Note: the PDK is modified. The flow below ran on ASAP7 with modified .lib files, in which the cells' delays, pin capacitances and power were randomly rescaled. The results are therefore not those of the original ASAP7. The other PDK files (.lef, .gds, wire RC) are unchanged.

[src/rtl/multi_phase_carrier_gen.sv]
// Multi-channel triangle / sawtooth carrier generator with per-channel phase offsets.
// Configuration is double-buffered and swapped in at channel 0 period boundaries.
module multi_phase_carrier_gen #(
  parameter int BIT_WIDTH = 16,
  parameter int NUM_CH    = 4
) (
  input  logic                        MClk,
  input  logic                        Rst,
  input  logic                        En,
  input  logic [1:0]                  Mode,
  input  logic [BIT_WIDTH-1:0]        UpperLimit,
  input  logic [BIT_WIDTH-1:0]        LowerLimit,
  input  logic [BIT_WIDTH-1:0]        StepSize,
  input  logic [NUM_CH*BIT_WIDTH-1:0] PhaseOffset,
  input  logic                        CfgLoad,
  output logic [NUM_CH*BIT_WIDTH-1:0] Wave,
  output logic [NUM_CH-1:0]           Dir,
  output logic [NUM_CH-1:0]           PeakStb,
  output logic [NUM_CH-1:0]           ValleyStb,
  output logic                        CfgPending,
  output logic                        CfgErr,
  output logic                        Running
);
  localparam int W = BIT_WIDTH;
  localparam logic [1:0] MODE_SAW_UP = 2'd1;
  localparam logic [1:0] MODE_SAW_DN = 2'd2;

  typedef enum logic {IDLE, RUN} state_e;

  typedef struct packed {
    logic [1:0]          mode;
    logic [W-1:0]        upper, lower, step;
    logic [NUM_CH*W-1:0] offset;
  } cfg_t;

  typedef struct packed {
    logic         peak;
    logic         valley;
    logic         dir;
    logic [W-1:0] val;
  } ch_t;

  // Start state as {dir, value}; all arithmetic carries one extra bit.
  function automatic logic [W:0] start_state(logic [1:0] mode, logic [W-1:0] upper,
                                             logic [W-1:0] lower, logic [W-1:0] off);
    logic [W:0] u, l, r, oe, sum;
    logic       d;
    u = {1'b0, upper};
    l = {1'b0, lower};
    r = u - l;
    oe = {1'b0, off};
    if (mode == MODE_SAW_UP) begin
      if (oe > r) oe = r;
      sum = l + oe;
      d   = 1'b1;
    end else if (mode == MODE_SAW_DN) begin
      if (oe > r) oe = r;
      sum = u - oe;
      d   = 1'b0;
    end else begin
      if (oe > (r << 1)) oe = r << 1;
      sum = l + oe;
      d   = 1'b1;
      if (sum > u) begin
        sum = u - (oe - r);
        d   = 1'b0;
      end
    end
    return {d, W'(sum)};
  endfunction

  function automatic ch_t step_state(logic [1:0] mode, logic [W-1:0] upper, logic [W-1:0] lower,
                                     logic [W-1:0] step, logic [W-1:0] w_in, logic dir_in);
    logic [W:0] u, l, s, w, nxt;
    ch_t        n;
    u = {1'b0, upper};
    l = {1'b0, lower};
    s = {1'b0, step};
    w = {1'b0, w_in};
    n = '0;
    n.dir = dir_in;
    if (mode == MODE_SAW_UP) begin
      if (w + s > u) begin nxt = l; n.peak = 1'b1; end
      else nxt = w + s;
    end else if (mode == MODE_SAW_DN) begin
      if (w - l < s) begin nxt = u; n.valley = 1'b1; end
      else nxt = w - s;
    end else if (dir_in) begin
      if (w + s > u) begin
        nxt = u - (s - (u - w)); n.dir = 1'b0; n.peak = 1'b1;
      end else nxt = w + s;
    end else begin
      if (w - l < s) begin
        nxt = l + (s - (w - l)); n.dir = 1'b1; n.valley = 1'b1;
      end else nxt = w - s;
    end
    n.val = W'(nxt);
    return n;
  endfunction

  state_e              state_q;
  cfg_t                pend_q, act_q, cfg_in;
  logic                pend_valid_q, act_valid_q, err_q;
  logic [NUM_CH*W-1:0] wave_q;
  logic [NUM_CH-1:0]   dir_q, peak_q, valley_q;

  logic [W:0]          in_range;
  logic                cfg_ok, boundary, apply;
  logic [1:0]          src_mode;
  logic [W-1:0]        src_upper, src_lower;
  logic [NUM_CH*W-1:0] src_offset;
  logic [W:0]          start_s [NUM_CH];
  ch_t                 step_s  [NUM_CH];

  assign cfg_in   = {Mode, UpperLimit, LowerLimit, StepSize, PhaseOffset};
  assign in_range = {1'b0, UpperLimit} - {1'b0, LowerLimit};
  assign cfg_ok   = (UpperLimit > LowerLimit) && (StepSize != '0) && ({1'b0, StepSize} <= in_range);

  // Channel 0 wrap decides the period boundary; a pending set is swapped in there.
  assign boundary = (act_q.mode == MODE_SAW_UP) ? step_s[0].peak : step_s[0].valley;
  assign apply    = pend_valid_q && ((state_q == IDLE) || (En && boundary));

  assign src_mode   = apply ? pend_q.mode   : act_q.mode;
  assign src_upper  = apply ? pend_q.upper  : act_q.upper;
  assign src_lower  = apply ? pend_q.lower  : act_q.lower;
  assign src_offset = apply ? pend_q.offset : act_q.offset;

  always_comb begin
    for (int i = 0; i < NUM_CH; i++) begin
      start_s[i] = start_state(src_mode, src_upper, src_lower, src_offset[i*W +: W]);
      step_s[i]  = step_state(act_q.mode, act_q.upper, act_q.lower, act_q.step,
                              wave_q[i*W +: W], dir_q[i]);
    end
  end

  always_ff @(posedge MClk or posedge Rst) begin
    if (Rst) begin
      state_q      <= IDLE;
      pend_q       <= '0;
      act_q        <= '0;
      pend_valid_q <= 1'b0;
      act_valid_q  <= 1'b0;
      err_q        <= 1'b0;
      wave_q       <= '0;
      dir_q        <= '1;
      peak_q       <= '0;
      valley_q     <= '0;
    end else begin
      if (CfgLoad) begin
        if (cfg_ok) begin
          pend_q       <= cfg_in;
          pend_valid_q <= 1'b1;
          err_q        <= 1'b0;
        end else begin
          pend_valid_q <= 1'b0;
          err_q        <= 1'b1;
        end
      end else if (apply) begin
        pend_valid_q <= 1'b0;
      end
      if (apply) begin
        act_q       <= pend_q;
        act_valid_q <= 1'b1;
      end

      // NOTE: strobes default low here so they are single-cycle pulses; the step branch overrides.
      peak_q   <= '0;
      valley_q <= '0;
      if (state_q == RUN && En && !apply) begin
        for (int i = 0; i < NUM_CH; i++) begin
          wave_q[i*W +: W] <= step_s[i].val;
          dir_q[i]         <= step_s[i].dir;
          peak_q[i]        <= step_s[i].peak;
          valley_q[i]      <= step_s[i].valley;
        end
      end else begin
        for (int i = 0; i < NUM_CH; i++) begin
          wave_q[i*W +: W] <= start_s[i][W-1:0];
          dir_q[i]         <= start_s[i][W];
        end
      end

      case (state_q)
        IDLE:    if (En && act_valid_q) state_q <= RUN;
        RUN:     if (!En) state_q <= IDLE;
        default: state_q <= IDLE;
      endcase
    end
  end

  assign Wave       = wave_q;
  assign Dir        = dir_q;
  assign PeakStb    = peak_q;
  assign ValleyStb  = valley_q;
  assign CfgPending = pend_valid_q;
  assign CfgErr     = err_q;
  assign Running    = (state_q == RUN);
endmodule
[config.mk]
export PLATFORM = asap7
export DESIGN_NAME = multi_phase_carrier_gen
export DESIGN_NICKNAME = d
export VERILOG_FILES = /design/src/rtl/multi_phase_carrier_gen.sv
export SDC_FILE = /design/constraint.sdc
export NUM_CORES = 2
export LEC_CHECK = 0
export ABC_AREA = 1
export BUFFER_PORTS_ARGS = -buffer_cell BUFx2_ASAP7_75t_R
export CORE_MARGIN = 2
export CORE_UTILIZATION = 65
export CORNER = WC
export CTS_CLUSTER_SIZE = 24
export DETAILED_ROUTE_END_ITERATION = 6
export GPL_ROUTABILITY_DRIVEN = 0
export PLACE_DENSITY = 0.85
export RECOVER_POWER = 100
export SLEW_MARGIN = 20
export SYNTH_ARGS = -nofsm -noshare
export SYNTH_HDL_FRONTEND = slang
export SYNTH_SLANG_ARGS = --single-unit
export TNS_END_PERCENT = 1
export WC_NLDM_LIB_FILES = /design/modified/asap7sc7p5t_AO_RVT_SS_nldm_211120.lib /design/modified/asap7sc7p5t_INVBUF_RVT_SS_nldm_220122.lib /design/modified/asap7sc7p5t_OA_RVT_SS_nldm_211120.lib /design/modified/asap7sc7p5t_SIMPLE_RVT_SS_nldm_211120.lib /design/modified/asap7sc7p5t_SEQ_RVT_SS_nldm_220123.lib
[constraint.sdc]
# times in ps, capacitances in fF
create_clock -name MClk -period 3820 [get_ports MClk]
set_input_delay 764 -clock MClk [delete_from_list [all_inputs] [get_ports MClk]]
set_output_delay 764 -clock MClk [all_outputs]
set_load 1 [all_outputs]
[asap7_excerpts/config.mk]
# Some lines of asap7/config.mk
# The design's config.mk overrides what is set with ?=.
export DONT_USE_CELLS          = *x1p*_ASAP7* *xp*_ASAP7*
export DONT_USE_CELLS          += SDF* ICG*
export MIN_ROUTING_LAYER       ?= M2
export MIN_CLK_ROUTING_LAYER   ?= M4
export MAX_ROUTING_LAYER       ?= M7
[asap7_excerpts/tech.lef]
# Some lines of asap7/lef/asap7_tech_1x_201209.lef
LAYER M1
  TYPE ROUTING ;
  DIRECTION VERTICAL ;
  PITCH 0.036 ;
  WIDTH 0.018 ;
END M1
LAYER M2
  TYPE ROUTING ;
  DIRECTION HORIZONTAL ;
  WIDTH 0.018 ;
  PITCH 0.045 0.036 ;
END M2
LAYER M3
  TYPE ROUTING ;
  DIRECTION VERTICAL ;
  PITCH 0.036 ;
  WIDTH 0.018 ;
END M3
LAYER M4
  TYPE ROUTING ;
  DIRECTION HORIZONTAL ;
  PITCH 0.048 ;
  WIDTH 0.024 ;
END M4
LAYER M5
  TYPE ROUTING ;
  DIRECTION VERTICAL ;
  PITCH 0.048 ;
  WIDTH 0.024 ;
END M5
LAYER M6
  TYPE ROUTING ;
  DIRECTION HORIZONTAL ;
  PITCH 0.064 ;
  WIDTH 0.032 ;
END M6
LAYER M7
  TYPE ROUTING ;
  DIRECTION VERTICAL ;
  PITCH 0.064 ;
  WIDTH 0.032 ;
  TYPE ROUTING ;
  DIRECTION VERTICAL ;
END M7
# Some lines of asap7/lef/asap7sc7p5t_28_R_1x_220121a.lef
SITE asap7sc7p5t
  CLASS CORE ;
  SIZE 0.054 BY 0.270 ;
END asap7sc7p5t
[asap7_excerpts/setRC.tcl]
# Some lines of asap7/setRC.tcl
# Resistance in kohm and capacitance in fF, per um of wire. Final timing uses extracted values instead.
set_layer_rc -layer M2 -resistance 4.62311E-02 -capacitance 1.84542E-01
set_layer_rc -layer M3 -resistance 3.63251E-02 -capacitance 1.53955E-01
set_layer_rc -layer M4 -resistance 2.03083E-02 -capacitance 1.89434E-01
set_layer_rc -layer M5 -resistance 1.93005E-02 -capacitance 1.71593E-01
set_layer_rc -layer M6 -resistance 1.18619E-02 -capacitance 1.76146E-01
set_layer_rc -layer M7 -resistance 1.25311E-02 -capacitance 1.47030E-01
set_wire_rc -signal -resistance 3.23151E-02 -capacitance 1.73323E-01
set_wire_rc -clock -resistance 5.13971E-02 -capacitance 1.44549E-01
[asap7_excerpts/modified/cells.lib]
/* Modified .lib (not the original ASAP7 values) */
/* Excerpt of the modified library that the flow read. It holds, for a selection of cell families,
   the type with the most total area after synthesis. Some cells of the worst setup path after
   synthesis are included. Some of that path's arcs have their delay table, with only the index
   points near the path's slews and loads. Where several tables fit an arc's edges, the slowest sets
   its delay; tables that set no delay on this path are left out. Further tables are examples, with
   their first few index points only. Units and nominal conditions, the same in each file, are given
   once. Other cells, attributes and tables are omitted. */
/* /design/modified/asap7sc7p5t_AO_RVT_SS_nldm_211120.lib (modified) */
library (asap7sc7p5t_AO_RVT_SS_nldm_211120) {
  delay_model : table_lookup;
  capacitive_load_unit (1,ff);
  leakage_power_unit : "1pW";
  time_unit : "1ps";
  voltage_unit : "1V";
  nom_voltage : 0.63;
  lu_table_template (delay_template_7x7_x1) {
    variable_1 : input_net_transition;
    variable_2 : total_output_net_capacitance;
  }
  cell (AO21x1_ASAP7_75t_R) {
    area : 0.08748;
    leakage_power () {
      value : 1196.68;
    }
    pin (Y) {
      direction : output;
      function : "(A1 * A2) + (B)";
      max_capacitance : 46.08;
    }
    pin (A1) {
      direction : input;
      capacitance : 0.560812;
      rise_capacitance : 0.560812;
      fall_capacitance : 0.552695;
    }
    pin (A2) {
      direction : input;
      capacitance : 0.575795;
      rise_capacitance : 0.575535;
      fall_capacitance : 0.575795;
    }
    pin (B) {
      direction : input;
      capacitance : 0.576764;
      rise_capacitance : 0.572622;
      fall_capacitance : 0.576764;
    }
  }
  cell (AO221x1_ASAP7_75t_R) {
    area : 0.1458;
    pin (Y) {
      direction : output;
      function : "(A1 * A2) + (B1 * B2) + (C)";
      max_capacitance : 46.08;
      timing () {
        related_pin : "B2";
        timing_sense : positive_unate;
        timing_type : combinational;
        when : "(A1 * !A2 * B1 * !C)";
        cell_rise (delay_template_7x7_x1) {
          index_1 ("40, 80, 160");
          index_2 ("0.72, 1.44");
          values ( \
            "66.7786, 76.1228", \
            "79.7202, 89.3636", \
            "99.1424, 109.269" \
          );
        }
      }
    }
    pin (A1) {
      direction : input;
      capacitance : 0.476499;
      rise_capacitance : 0.473408;
      fall_capacitance : 0.476499;
    }
    pin (A2) {
      direction : input;
      capacitance : 0.441088;
      rise_capacitance : 0.440097;
      fall_capacitance : 0.441088;
    }
    pin (B1) {
      direction : input;
      capacitance : 0.527185;
      rise_capacitance : 0.527064;
      fall_capacitance : 0.527185;
    }
    pin (B2) {
      direction : input;
      capacitance : 0.491656;
      rise_capacitance : 0.491656;
      fall_capacitance : 0.487197;
    }
    pin (C) {
      direction : input;
      capacitance : 0.488206;
      rise_capacitance : 0.483638;
      fall_capacitance : 0.488206;
    }
  }
}
/* /design/modified/asap7sc7p5t_INVBUF_RVT_SS_nldm_220122.lib (modified) */
library (asap7sc7p5t_INVBUF_RVT_SS_nldm_211120) {
  lu_table_template (delay_template_7x7_x1) {
    variable_1 : input_net_transition;
    variable_2 : total_output_net_capacitance;
  }
  cell (BUFx2_ASAP7_75t_R) {
    area : 0.0729;
    leakage_power () {
      value : 810.937;
    }
    pin (Y) {
      direction : output;
      function : "A";
      max_capacitance : 92.16;
      timing () {
        related_pin : "A";
        timing_sense : positive_unate;
        timing_type : combinational;
        cell_rise (delay_template_7x7_x1) {
          index_1 ("160, 320");
          index_2 ("2.88, 5.76");
          values ( \
            "68.708, 78.8843", \
            "88.9607, 99.7459" \
          );
        }
      }
    }
    pin (A) {
      direction : input;
      capacitance : 0.460915;
      rise_capacitance : 0.460915;
      fall_capacitance : 0.460801;
    }
  }
  cell (INVx1_ASAP7_75t_R) {
    area : 0.04374;
    leakage_power () {
      value : 332.364;
    }
    pin (Y) {
      direction : output;
      function : "!A";
      max_capacitance : 46.08;
    }
    pin (A) {
      direction : input;
      capacitance : 0.607704;
      rise_capacitance : 0.607704;
      fall_capacitance : 0.607018;
    }
  }
  cell (INVx2_ASAP7_75t_R) {
    area : 0.05832;
    pin (Y) {
      direction : output;
      function : "!A";
      max_capacitance : 92.16;
      timing () {
        related_pin : "A";
        timing_sense : negative_unate;
        timing_type : combinational;
        cell_fall (delay_template_7x7_x1) {
          index_1 ("40, 80, 160");
          index_2 ("11.52, 23.04");
          values ( \
            "53.7243, 86.6765", \
            "71.7936, 104.919", \
            "99.295, 140.875" \
          );
        }
      }
    }
    pin (A) {
      direction : input;
      capacitance : 1.16483;
      rise_capacitance : 1.16483;
      fall_capacitance : 1.16303;
    }
  }
}
/* /design/modified/asap7sc7p5t_OA_RVT_SS_nldm_211120.lib (modified) */
library (asap7sc7p5t_OA_RVT_SS_nldm_211120) {
  lu_table_template (delay_template_7x7_x1) {
    variable_1 : input_net_transition;
    variable_2 : total_output_net_capacitance;
  }
  cell (OA21x2_ASAP7_75t_R) {
    area : 0.10206;
    leakage_power () {
      value : 1397.58;
    }
    pin (Y) {
      direction : output;
      function : "(A1 * B) + (A2 * B)";
      max_capacitance : 92.16;
      timing () {
        related_pin : "B";
        timing_sense : positive_unate;
        timing_type : combinational;
        when : "(A1 * !A2)";
        cell_rise (delay_template_7x7_x1) {
          index_1 ("20, 40");
          index_2 ("1.44, 2.88");
          values ( \
            "61.6665, 71.8056", \
            "70.3281, 80.4613" \
          );
        }
      }
    }
    pin (A1) {
      direction : input;
      capacitance : 0.559175;
      rise_capacitance : 0.554081;
      fall_capacitance : 0.559175;
    }
    pin (A2) {
      direction : input;
      capacitance : 0.591787;
      rise_capacitance : 0.591787;
      fall_capacitance : 0.590938;
    }
    pin (B) {
      direction : input;
      capacitance : 0.579453;
      rise_capacitance : 0.579453;
      fall_capacitance : 0.572846;
    }
  }
}
/* /design/modified/asap7sc7p5t_SIMPLE_RVT_SS_nldm_211120.lib (modified) */
library (asap7sc7p5t_SIMPLE_RVT_SS_nldm_211120) {
  lu_table_template (delay_template_7x7_x1) {
    variable_1 : input_net_transition;
    variable_2 : total_output_net_capacitance;
  }
  power_lut_template (power_template_7x7_x1) {
    variable_1 : input_transition_time;
    variable_2 : total_output_net_capacitance;
  }
  cell (AND2x2_ASAP7_75t_R) {
    area : 0.08748;
    leakage_power () {
      value : 1851.94;
    }
    pin (Y) {
      direction : output;
      function : "(A * B)";
      max_capacitance : 92.16;
      timing () {
        related_pin : "B";
        timing_sense : positive_unate;
        timing_type : combinational;
        cell_fall (delay_template_7x7_x1) {
          index_1 ("80, 160");
          index_2 ("1.44, 2.88");
          values ( \
            "59.8589, 65.6532", \
            "77.4301, 83.6653" \
          );
        }
      }
      internal_power () {
        related_pin : "B";
        rise_power (power_template_7x7_x1) {
          index_1 ("5, 10");
          index_2 ("1.44, 2.88, 5.76");
          values ( \
            "0.108301, 0.11302, 0.117211", \
            "0.106977, 0.111383, 0.115689" \
          );
        }
      }
    }
    pin (A) {
      direction : input;
      capacitance : 0.425121;
      rise_capacitance : 0.425121;
      fall_capacitance : 0.415296;
    }
    pin (B) {
      direction : input;
      capacitance : 0.465869;
      rise_capacitance : 0.465394;
      fall_capacitance : 0.465869;
    }
  }
  cell (FAx1_ASAP7_75t_R) {
    area : 0.20412;
    leakage_power () {
      value : 1983.11;
    }
    pin (CON) {
      direction : output;
      function : "(!A * !B) + (!A * !CI) + (!B * !CI)";
      max_capacitance : 46.08;
    }
    pin (SN) {
      direction : output;
      function : "(A * B * !CI) + (A * !B * CI) + (!A * B * CI) + (!A * !B * !CI)";
      max_capacitance : 46.08;
    }
    pin (A) {
      direction : input;
      capacitance : 2.20266;
      rise_capacitance : 2.20266;
      fall_capacitance : 2.19834;
    }
    pin (B) {
      direction : input;
      capacitance : 2.4101;
      rise_capacitance : 2.40876;
      fall_capacitance : 2.4101;
    }
    pin (CI) {
      direction : input;
      capacitance : 1.82889;
      rise_capacitance : 1.82286;
      fall_capacitance : 1.82889;
    }
  }
  cell (MAJx2_ASAP7_75t_R) {
    area : 0.13122;
    pin (Y) {
      direction : output;
      function : "(A * B) + (A * C) + (B * C)";
      max_capacitance : 92.16;
      timing () {
        related_pin : "A";
        timing_sense : positive_unate;
        timing_type : combinational;
        when : "(B * !C)";
        cell_fall (delay_template_7x7_x1) {
          index_1 ("10, 20, 40");
          index_2 ("1.44, 2.88, 5.76");
          values ( \
            "45.7891, 51.9496, 61.9846", \
            "48.8812, 55.0407, 65.0636", \
            "55.9047, 61.9744, 71.9922" \
          );
        }
      }
    }
    pin (A) {
      direction : input;
      capacitance : 0.728203;
      rise_capacitance : 0.727828;
      fall_capacitance : 0.728203;
    }
    pin (B) {
      direction : input;
      capacitance : 1.37056;
      rise_capacitance : 1.35956;
      fall_capacitance : 1.37056;
    }
    pin (C) {
      direction : input;
      capacitance : 1.15623;
      rise_capacitance : 1.15623;
      fall_capacitance : 1.154;
    }
  }
  cell (NAND2x1_ASAP7_75t_R) {
    area : 0.08748;
    leakage_power () {
      value : 642.537;
    }
    pin (Y) {
      direction : output;
      function : "(!A) + (!B)";
      max_capacitance : 46.08;
      internal_power () {
        related_pin : "B";
        rise_power (power_template_7x7_x1) {
          index_1 ("5, 10");
          index_2 ("0.72, 1.44");
          values ( \
            "0.10219, 0.105387", \
            "0.0979935, 0.101996" \
          );
        }
      }
    }
    pin (A) {
      direction : input;
      capacitance : 1.22087;
      rise_capacitance : 1.22087;
      fall_capacitance : 1.17799;
    }
    pin (B) {
      direction : input;
      capacitance : 1.22027;
      rise_capacitance : 1.22014;
      fall_capacitance : 1.22027;
    }
  }
  cell (NAND2x2_ASAP7_75t_R) {
    area : 0.1458;
    pin (Y) {
      direction : output;
      function : "(!A) + (!B)";
      max_capacitance : 92.16;
      timing () {
        related_pin : "B";
        timing_sense : negative_unate;
        timing_type : combinational;
        cell_rise (delay_template_7x7_x1) {
          index_1 ("20, 40, 80");
          index_2 ("2.88, 5.76, 11.52");
          values ( \
            "23.6208, 33.7005, 53.3257", \
            "31.0564, 41.459, 60.9734", \
            "41.4768, 55.4886, 76.7288" \
          );
        }
      }
    }
    pin (A) {
      direction : input;
      capacitance : 2.36441;
      rise_capacitance : 2.36441;
      fall_capacitance : 2.28404;
    }
    pin (B) {
      direction : input;
      capacitance : 2.52245;
      rise_capacitance : 2.52245;
      fall_capacitance : 2.5194;
    }
  }
  cell (NOR2x1_ASAP7_75t_R) {
    area : 0.08748;
    leakage_power () {
      value : 649.214;
    }
    pin (Y) {
      direction : output;
      function : "(!A * !B)";
      max_capacitance : 46.08;
      timing () {
        related_pin : "A";
        timing_sense : negative_unate;
        timing_type : combinational;
        cell_rise (delay_template_7x7_x1) {
          index_1 ("5, 10, 20");
          index_2 ("0.72, 1.44, 2.88");
          values ( \
            "25.5188, 34.0285, 50.8621", \
            "28.5055, 37.0784, 53.9812", \
            "33.676, 42.3129, 59.3185" \
          );
        }
      }
    }
    pin (A) {
      direction : input;
      capacitance : 1.11884;
      rise_capacitance : 1.08658;
      fall_capacitance : 1.11884;
    }
    pin (B) {
      direction : input;
      capacitance : 1.13723;
      rise_capacitance : 1.13723;
      fall_capacitance : 1.13518;
    }
  }
  cell (OR3x1_ASAP7_75t_R) {
    area : 0.08748;
    leakage_power () {
      value : 901.305;
    }
    pin (Y) {
      direction : output;
      function : "(A) + (B) + (C)";
      max_capacitance : 46.08;
      timing () {
        related_pin : "A";
        timing_sense : positive_unate;
        timing_type : combinational;
        cell_rise (delay_template_7x7_x1) {
          index_1 ("5, 10, 20");
          index_2 ("0.72, 1.44");
          values ( \
            "37.7316, 47.2903", \
            "41.1522, 50.7579", \
            "47.9737, 57.5285" \
          );
        }
      }
    }
    pin (A) {
      direction : input;
      capacitance : 0.626064;
      rise_capacitance : 0.626064;
      fall_capacitance : 0.62522;
    }
    pin (B) {
      direction : input;
      capacitance : 0.582429;
      rise_capacitance : 0.574912;
      fall_capacitance : 0.582429;
    }
    pin (C) {
      direction : input;
      capacitance : 0.583023;
      rise_capacitance : 0.572839;
      fall_capacitance : 0.583023;
    }
  }
  cell (TIEHIx1_ASAP7_75t_R) {
    area : 0.04374;
    leakage_power () {
      value : 0.56426;
    }
    pin (H) {
      direction : output;
      function : "1";
    }
  }
  cell (XOR2x2_ASAP7_75t_R) {
    area : 0.16038;
    leakage_power () {
      value : 1250.78;
    }
    pin (Y) {
      direction : output;
      function : "(A * !B) + (!A * B)";
      max_capacitance : 92.16;
      timing () {
        related_pin : "B";
        timing_sense : negative_unate;
        timing_type : combinational;
        when : "A";
        cell_rise (delay_template_7x7_x1) {
          index_1 ("20, 40");
          index_2 ("1.44, 2.88, 5.76");
          values ( \
            "71.4109, 79.4282, 93.2298", \
            "80.3106, 88.3059, 102.131" \
          );
        }
      }
    }
    pin (A) {
      direction : input;
      capacitance : 1.00823;
      rise_capacitance : 0.932373;
      fall_capacitance : 1.00823;
    }
    pin (B) {
      direction : input;
      capacitance : 1.07238;
      rise_capacitance : 1.07238;
      fall_capacitance : 1.06285;
    }
  }
}
/* /design/modified/asap7sc7p5t_SEQ_RVT_SS_nldm_220123.lib (modified) */
library (asap7sc7p5t_SEQ_RVT_SS_nldm_220123) {
  lu_table_template (delay_template_7x7) {
    variable_1 : input_net_transition;
    variable_2 : total_output_net_capacitance;
  }
  power_lut_template (passive_power_template_7x1) {
    variable_1 : input_transition_time;
  }
  cell (DFFASRHQNx1_ASAP7_75t_R) {
    area : 0.37908;
    leakage_power () {
      value : 2362.59;
    }
    pin (QN) {
      direction : output;
      function : "IQN";
      max_capacitance : 46.08;
      timing () {
        related_pin : "CLK";
        timing_sense : non_unate;
        timing_type : rising_edge;
        cell_rise (delay_template_7x7) {
          index_1 ("5, 10");
          index_2 ("11.52, 23.04");
          values ( \
            "200.828, 295.121", \
            "203.183, 297.48" \
          );
        }
      }
    }
    pin (CLK) {
      direction : input;
      capacitance : 0.464361;
      rise_capacitance : 0.464361;
      fall_capacitance : 0.463734;
      internal_power () {
        when : "(!D * !RESETN * !SETN * !QN)";
        rise_power (passive_power_template_7x1) {
          index_1 ("5, 10");
          values ( \
            "0.17406, 0.172771" \
          );
        }
      }
    }
    pin (D) {
      direction : input;
      capacitance : 0.564758;
      rise_capacitance : 0.564758;
      fall_capacitance : 0.558212;
    }
    pin (RESETN) {
      direction : input;
      capacitance : 0.753307;
      rise_capacitance : 0.753307;
      fall_capacitance : 0.750141;
    }
    pin (SETN) {
      direction : input;
      capacitance : 1.09826;
      rise_capacitance : 1.09826;
      fall_capacitance : 1.09771;
    }
    ff (IQN,IQNN) {
      clear : "!SETN";
      clocked_on : "CLK";
      next_state : "!D";
      preset : "!RESETN";
    }
  }
}
# results with the modified .lib
# Word-level counts from Yosys, hierarchy flattened
# Index checks and enable logic that the tools add are counted.
[word_totals] register_bits=308 ram_bits=0 memories=0 wordCells=258 rom_bits=0 latch_bits=0 in_bits=118 output_inout_bits=79
[classes] muxes=144 n_eq_ne=6 n_shift=0 div=0 multipliers=0 bitwise_logic=1 n_reduce_logical=13 order_cmp=22 addsub=54
[ops] cell="$mux W16" count=58
[ops] cell="$sub A16 B16 Y16" count=32
[ops] cell="$mux W17" count=12
[ops] cell="$gt A16 B17 Y1" count=8
[ops] cell="$gt A17 B16 Y1" count=8
[ops] cell="$add A16 B16 Y16" count=8
[ops] cell="$mux W64" count=2
[ops] cell="$sub A16 B16 Y17" count=6
[ops] cell="$add A16 B16 Y17" count=4
[ops] cell="$add A16 B17 Y17" count=4
[ops] cell="$lt A17 B16 Y1" count=4
[ops] cell="$mux W1" count=59
[ops] cell="$mux W2" count=9
[ops] cell="$le A16 B17 Y1" count=1
[ops] cell="$gt A16 B16 Y1" count=1
[ops] cell="$reduce_bool A16 Y1" count=1
[ops] cell="$mux W4" count=3
[ops] cell="$logic_and A1 B1 Y1" count=7
[ops] cell="$eq A2 B1 Y1 const B" count=2
[ops] cell="$eq A2 B2 Y1 const B" count=2
[ops] cell="$ne A2 B2 Y1 const B" count=2
[ops] cell="$reduce_and A2 Y1" count=2
[ops] cell="$pmux W1 S2" count=1
[ops] cell="$reduce_bool A2 Y1" count=1
[ops] cell="other kinds (3)" count=3

# Logic depth before layout (Yosys ltp)
[depth] word_depth=22 ltp_mapped=77 mapped_depth_nobuf=72

# Worst setup path before layout
# Ideal clock, no wire load.
[synth_timing] path_type="reg-to-reg" start="register act_q[67] (netlist name)" end="register wave_q[63] (netlist: Wave[63])" setup_time_ps=52.9 required_ps=3767.1 synth_period_minus_slack_ps=3683.9 arrival_time_ps=3631.0 path_slack_ps=136.1 n_path_buf=5 path_stages_with_launch=70 cell_sequence="DFFASRHQNx1 BUFx2 INVx2 AND2x2 MAJx2 AOI21x1 NAND2x2 NAND2x2 NAND2x1 NAND2x1 NAND3x1 NAND2x1 AND2x2 AND3x1 NAND3x1 NAND2x1 NAND3x1 NAND2x1 (+34 left out) OR3x1 NAND2x1 AO21x1 OA21x2 AO21x1 AND3x1 INVx1 AOI21x1 AO221x1 OA21x2 XOR2x2 XOR2x2 XOR2x2 NAND3x1 NAND3x1 NAND2x1 NAND2x1 AOI21x1"
[synth_between] elab_chain_cells=22 elab_cells_between_ends=59 classes_between="add/sub: 13; order compare: 7; eq/ne: 2; mux: 32; reduce/logical: 5"
[synth_rtl] element="from (decl)" line_no="102" source="cfg_t pend_q, act_q, cfg_in;"
[synth_rtl] element="from (signal assigned)" line_no="162" source="act_q <= pend_q;"
[synth_rtl] element="$add A16 B16 Y17"
[synth_rtl] element="$gt A17 B16 Y1" line_no="83, 89"
[synth_rtl] element="$mux W1" line_no="83, 89"
[synth_rtl] element="$mux W1" line_no="88" source="end else if (dir_in) begin"
[synth_rtl] element="$mux W1" line_no="85" source="end else if (mode == MODE_SAW_DN) begin"
[synth_rtl] element="$mux W1" line_no="82" source="if (mode == MODE_SAW_UP) begin"
[synth_rtl] element="$mux W1" line_no="120" source="assign boundary = (act_q.mode == MODE_SAW_UP) ? step_s[0].peak : step_s[0].valley;"
[synth_rtl] element="$logic_and A1 B1 Y1" line_no="121" source="assign apply = pend_valid_q && ((state_q == IDLE) || (En && boundary));"
[synth_rtl] element="(+6 left out)"
[synth_rtl] element="$mux W17" line_no="56" source="end else if (mode == MODE_SAW_DN) begin"
[synth_rtl] element="$mux W17" line_no="52" source="if (mode == MODE_SAW_UP) begin"
[synth_rtl] element="$sub A16 B16 Y16 / $add A16 B17 Y17 (equally long branches)" line_no="65, 62"
[synth_rtl] element="$sub A16 B16 Y16 / $gt A17 B16 Y1 (equally long branches)" line_no="65, 64"
[synth_rtl] element="$mux W16" line_no="64" source="if (sum > u) begin"
[synth_rtl] element="$mux W16" line_no="56"
[synth_rtl] element="$mux W16" line_no="52"
[synth_rtl] element="$mux W64 (*)" line_no="169" source="if (state_q == RUN && En && !apply) begin"
[synth_rtl] element="to (signal, indexed assignment)" line_no="171" source="wave_q[i*W +: W] <= step_s[i].val;"
[synth_rtl] element="to (signal, indexed assignment)" line_no="178" source="wave_q[i*W +: W] <= start_s[i][W-1:0];"
[synth_rtl] element="to (decl)" line_no="104" source="logic [NUM_CH*W-1:0] wave_q;"
# Mark *: on every way between the ends. The rest lies on a longest branch, timed or not. The select of a mux whose other input is x is not followed.
# A chain may end at the register's enable or synchronous reset.

# Worst setup path after layout
[layout_timing] start="register act_q[64] (netlist name)" end="register wave_q[47] (netlist: Wave[47])"
# Same word-level chain as after synthesis.

# The excerpt's cells in the synthesized netlist
[synth_cells_by_type] cell_type="NAND2x1" count=1894 total_area_um2=165.687
[synth_cells_by_type] cell_type="DFFASRHQNx1" count=308 total_area_um2=116.757
[synth_cells_by_type] cell_type="AND2x2" count=827 total_area_um2=72.346
[synth_cells_by_type] cell_type="XOR2x2" count=390 total_area_um2=62.548
[synth_cells_by_type] cell_type="FAx1" count=300 total_area_um2=61.236
[synth_cells_by_type] cell_type="AO21x1" count=530 total_area_um2=46.364
[synth_cells_by_type] cell_type="OA21x2" count=449 total_area_um2=45.825
[synth_cells_by_type] cell_type="INVx1" count=988 total_area_um2=43.215
[synth_cells_by_type] cell_type="MAJx2" count=160 total_area_um2=20.995
[synth_cells_by_type] cell_type="BUFx2" count=263 total_area_um2=19.173
[synth_cells_by_type] cell_type="AO221x1" count=111 total_area_um2=16.184
[synth_cells_by_type] cell_type="NAND2x2" count=111 total_area_um2=16.184
[synth_cells_by_type] cell_type="NOR2x1" count=151 total_area_um2=13.209
[synth_cells_by_type] cell_type="OR3x1" count=107 total_area_um2=9.360
[synth_cells_by_type] cell_type="INVx2" count=34 total_area_um2=1.983
[synth_cells_by_type] cell_type="TIEHIx1" count=1 total_area_um2=0.044
[synth_cells_by_type] cell_type="types not in the excerpt (36)" count=1831 total_area_um2=240.249
[synth_cells_by_type] cell_type="total" count=8455 total_area_um2=951.360

# Slew, load and delay along the worst setup path after synthesis
# Ideal clock, no wire load.
[synth_launch] path_type="reg-to-reg" launch_clk_at_ps=0.0
[synth_arcs] cell_type="DFFASRHQNx1" arc="CLK -> QN" edge_in_out="rise -> rise" input_slew_ps=0.0 output_load_fF=16.50 arc_delay_ps=239.2
[synth_arcs] cell_type="BUFx2" arc="A -> Y" edge_in_out="rise -> rise" input_slew_ps=313.1 output_load_fF=5.08 arc_delay_ps=96.3
[synth_arcs] cell_type="INVx2" arc="A -> Y" edge_in_out="rise -> fall" input_slew_ps=50.9 output_load_fF=18.74 arc_delay_ps=79.3
[synth_arcs] cell_type="AND2x2" arc="B -> Y" edge_in_out="fall -> fall" input_slew_ps=115.2 output_load_fF=0.73 arc_delay_ps=64.6
[synth_arcs] cell_type="MAJx2" arc="A -> Y" edge_in_out="fall -> fall" input_slew_ps=18.9 output_load_fF=1.57 arc_delay_ps=49.1
[synth_arcs] cell_type="AOI21x1" arc="A2 -> Y" edge_in_out="fall -> rise" input_slew_ps=22.3 output_load_fF=2.52 arc_delay_ps=49.2
[synth_arcs] cell_type="NAND2x2" arc="B -> Y" edge_in_out="rise -> fall" input_slew_ps=76.6 output_load_fF=5.12 arc_delay_ps=39.3
[synth_arcs] cell_type="NAND2x2" arc="B -> Y" edge_in_out="fall -> rise" input_slew_ps=45.9 output_load_fF=4.40 arc_delay_ps=38.4
[synth_arcs] cell_type="NAND2x1" arc="B -> Y" edge_in_out="rise -> fall" input_slew_ps=46.4 output_load_fF=2.44 arc_delay_ps=31.1
[synth_arcs] cell_type="NAND2x1" arc="B -> Y" edge_in_out="fall -> rise" input_slew_ps=38.3 output_load_fF=3.18 arc_delay_ps=42.6
[synth_arcs] cell_type="NAND3x1" arc="A -> Y" edge_in_out="rise -> fall" input_slew_ps=60.7 output_load_fF=1.22 arc_delay_ps=25.3
[synth_arcs] cell_type="NAND2x1" arc="B -> Y" edge_in_out="fall -> rise" input_slew_ps=49.0 output_load_fF=1.65 arc_delay_ps=34.8
[synth_arcs] cell_type="(+47 left out)"
[synth_arcs] cell_type="INVx1" arc="A -> Y" edge_in_out="rise -> fall" input_slew_ps=22.2 output_load_fF=2.14 arc_delay_ps=25.3
[synth_arcs] cell_type="AOI21x1" arc="A2 -> Y" edge_in_out="fall -> rise" input_slew_ps=30.5 output_load_fF=1.42 arc_delay_ps=41.1
[synth_arcs] cell_type="AO221x1" arc="B2 -> Y" edge_in_out="rise -> rise" input_slew_ps=78.5 output_load_fF=0.58 arc_delay_ps=77.4
[synth_arcs] cell_type="OA21x2" arc="B -> Y" edge_in_out="rise -> rise" input_slew_ps=35.4 output_load_fF=0.93 arc_delay_ps=64.8
[synth_arcs] cell_type="XOR2x2" arc="A -> Y" edge_in_out="rise -> fall" input_slew_ps=34.8 output_load_fF=1.06 arc_delay_ps=62.0
[synth_arcs] cell_type="XOR2x2" arc="B -> Y" edge_in_out="fall -> rise" input_slew_ps=24.1 output_load_fF=1.07 arc_delay_ps=71.2
[synth_arcs] cell_type="XOR2x2" arc="B -> Y" edge_in_out="rise -> fall" input_slew_ps=23.9 output_load_fF=1.41 arc_delay_ps=59.0
[synth_arcs] cell_type="NAND3x1" arc="C -> Y" edge_in_out="fall -> rise" input_slew_ps=26.0 output_load_fF=1.48 arc_delay_ps=34.8
[synth_arcs] cell_type="NAND3x1" arc="C -> Y" edge_in_out="rise -> fall" input_slew_ps=60.2 output_load_fF=1.22 arc_delay_ps=26.2
[synth_arcs] cell_type="NAND2x1" arc="B -> Y" edge_in_out="fall -> rise" input_slew_ps=27.7 output_load_fF=1.22 arc_delay_ps=24.6
[synth_arcs] cell_type="NAND2x1" arc="B -> Y" edge_in_out="rise -> fall" input_slew_ps=31.9 output_load_fF=0.96 arc_delay_ps=18.4
[synth_arcs] cell_type="AOI21x1" arc="A2 -> Y" edge_in_out="fall -> rise" input_slew_ps=20.0 output_load_fF=0.56 arc_delay_ps=28.3
[synth_capture] arrival_time_ps=3631.0 required_ps=3767.1 path_slack_ps=136.1

# results with the modified .lib
==> out/metrics.cfg <==
[sta]
tightest_slew_ps = 601
finalSetupViolCount = 0
finalCritPeriodShare = 0.989
slew_violations = 319
min_period_ps = 3778
hold_viol_final = 0
fmax_ghz = 0.265
relSlewSlack = -0.879
holdWs_ps = 113
rsz0062_at_grt = yes
skew_ps = 22.3
fin_ws_ps = 42.0

[setup_path]
cp.arrival_ps = 3869
cp_common_cell = NAND2x1
crit_fanout = 45
crit_path_max_incr_delay_ps = 133
critPathKind = reg2reg
worstPathRequired_ps = 3911
critPathCaptureType = register
startpoint_type = register
cp_slowest_cell = FAx1

[route]
avgViaCountPerCell = 8.80
routed_wl_microns = 33000
drtIter0Drc = 2171
antenna_left = 0
routedWlPerCell_microns = 3.55
drc = 1
vias = 81800
first_pass_iters = 7

[layout]
n_antenna_cell = 0
nNetsFinal = 9350
syn2layout_area_growth_pct = 4.70
drive_above_1_share = 0.328
final_cells = 9300
nFillCells = 7542
fin_area_sq_um = 996

[cts]
cts_root_buf = BUFx8
clkSinkCount = 308
path_clk_slew_ps = 25
cts-buffers-inserted = 23
cts_tree = done
clk_latency_ps = 154
htreeDepth = 1
clock_path_buffers = 3

[placed_design]
dpl_cell_area_sq_um = 981
dp_cells = 9204
place_ws_ps = -41.9
hpwl_microns = 26700
port_buffers = 196

[yosys]
synth.avg_cell_area_sq_um = 0.113
ys_types = 52
syn_area_sq_um = 951
synth_compound_area_frac = 0.192
synth_comb_area_leader = simple AND/OR/NAND/NOR gates
synthSimpleGateAreaFrac = 0.423
ys_warn_count = 1
yosys_register_bits = 308
synth_xor_area_frac = 0.0897
ys_seq_area_frac = 0.123
netlist_instances = 8455
yosys.area_share.adder = 0.0864

[outcome]
status = finished with violations
violations = design-rule violations, max-slew violations

[floorplanning]
fp-row-count = 141
die_x_microns = 42.3
coreArea_sq_um = 1450
die-height_microns = 42.3
die_area_sq_um = 1790
start_util = 0.655
io_pins = 197

[hold_path]
holdCritPathClass = reg2reg

[grt]
grt_overflow = 0
grt_max_degree = 70
first_global_vias = 72000
grt_pass1_wl_microns = 45300
grtUsageTotal = 0.211

[job]
drv_cap = 0

-- worst paths after layout --
check                         endpoint  slack (ps)  cells past startpoint   startpoint
max in group asynchronous       Dir[1]        1997                      5          Rst
min in group asynchronous   pend_q[49]         765                      2          Rst
max                           Wave[47]          42                     70    act_q[64]
min                        act_valid_q         113                      1  act_valid_q
max reg2reg                   Wave[47]          42                     70    act_q[64]
min reg2reg                act_valid_q         113                      1  act_valid_q
-- layout make-up --
type / count / area, sq um / share of cell area
Inverter: 1048 / 48.0 / 0.0481
Clock inverter: 14 / 1.84 / 0.00184
Timing Repair Buffer: 521 / 44.8 / 0.0450
Tap cell: 353 / 10.3 / 0.0103
Tie cell: 308 / 13.5 / 0.0135
Clock buffer: 26 / 7.44 / 0.00746
Sequential cell: 308 / 117 / 0.117
Multi-Input combinational cell: 6722 / 753 / 0.756
-- worst max-delay path, delay by kind of cell (launching register included) --
kind / cells / cell delay [ps]
AO/OA/AOI/OAI: 5 / 357
buffers and inverters: 11 / 521
adder cells (fa/ha/maj): 4 / 340
flip-flops: 1 / 104
XOR/XNOR: 3 / 222
AND/OR/NAND/NOR: 47 / 2085
-- state kept, by name, indices dropped and copies added (netlist names) --
name / cells
Wave: 64
act_q: 114
Running: 1
PeakStb: 4
ValleyStb: 4
act_valid_q: 1
CfgPending: 1
pend_q: 114
CfgErr: 1
Dir: 4
-- cell usage after synthesis (all sizes together) --
| cell type | count | area (sq um) |
|---|---|---|
| NAND2 | 2005 | 182 |
| INV | 1048 | 47.4 |
| AND2 | 858 | 76.9 |
| AO21 | 530 | 46.4 |
| NAND3 | 520 | 84.7 |
| OA21 | 449 | 45.8 |
| XOR2 | 392 | 62.9 |
| BUF | 376 | 34.1 |
| DFFASRHQN | 308 | 117 |
| FA | 300 | 61.2 |
| AND3 | 299 | 26.2 |
| AOI21 | 175 | 20.4 |
| OAI21 | 164 | 19.1 |
| MAJ | 160 | 21.0 |
| NOR2 | 155 | 13.8 |
| XNOR2 | 140 | 22.5 |
| AO221 | 111 | 16.2 |
| OR3 | 107 | 9.36 |
| OA211 | 89 | 10.4 |
| AOI22 | 52 | 7.58 |
| AO22 | 39 | 5.12 |
| OR2 | 37 | 3.24 |
| AND4 | 29 | 2.96 |
| AND5 | 24 | 2.80 |
| AO32 | 24 | 2.80 |
| OA22 | 22 | 3.21 |
| AOI211 | 12 | 2.10 |
| AOI221 | 10 | 2.04 |
| OAI22 | 9 | 1.31 |
| OR4 | 7 | 0.714 |
| OR5 | 2 | 0.233 |
| OA221 | 1 | 0.233 |
| TIEHI | 1 | 0.0437 |
-- metrics by stage --
| step | TNS [ps] | util |
|---|---|---|
| final | 0 | 0.685 |
| after global routing | -28.3 | 0.685 |
| after CTS | -49.6 | 0.682 |
| after detailed placement | -82.4 | 0.675 |
| after global placement | -6.00 | 0.675 |
| after floorplan | 0 | - |
-- routing by layer --
layer | up-vias | global-route usage | routed length, microns
M3 | 9625 | 0.414 | 15100
M7 | - | 0.00785 | 142
M6 | 40 | 0.00293 | 213
M2 | 42500 | 0.381 | 7340
M1 | 27400 | - | -
M5 | 220 | 0.123 | 3300
M4 | 1969 | 0.115 | 6960
-- repair_timing --
action,in CTS,in global routing
setup buffers,0,52
hold buffers,0,0
endpoints found under the setup margin,3,8
pin swaps,3,17
gates resized for setup,2,27
-- cell families (layout without fill, tap and decap cells) --
group                      after synthesis  count (layout)
adders and majority gates              460             460
DFF                                    308             308
AOI/OAI and AO/OA                     1687            1687
other                                    1             308
and+or+nand+nor                       4043            4043
buffers and inverters                 1424            1609
xor gates and xnor gates               532             532
-- placed cells by master (no fill, tap or decap), drive strengths merged, types with 2 or more instances in the layout --
cell          n
NAND2      2005
MAJ         160
AND4         29
OA22         22
AND3        299
OR4           7
XOR2        392
XNOR2       140
DFFASRHQN   308
OR2          37
NAND3       520
INV        1060
OAI22         9
AO21        530
AOI21       175
BUF         547
AOI211       12
NOR2        155
AND5         24
OR5           2
OR3         107
OA21        449
AOI22        52
TIEHI       308
AO221       111
OA211        89
OAI21       164
AOI221       10
CKINVDC       2
AO32         24
FA          300
AND2        858
AO22         39
Power is not shown: default switching activity piles up to over one toggle a cycle in this logic, so the estimate is an artifact.
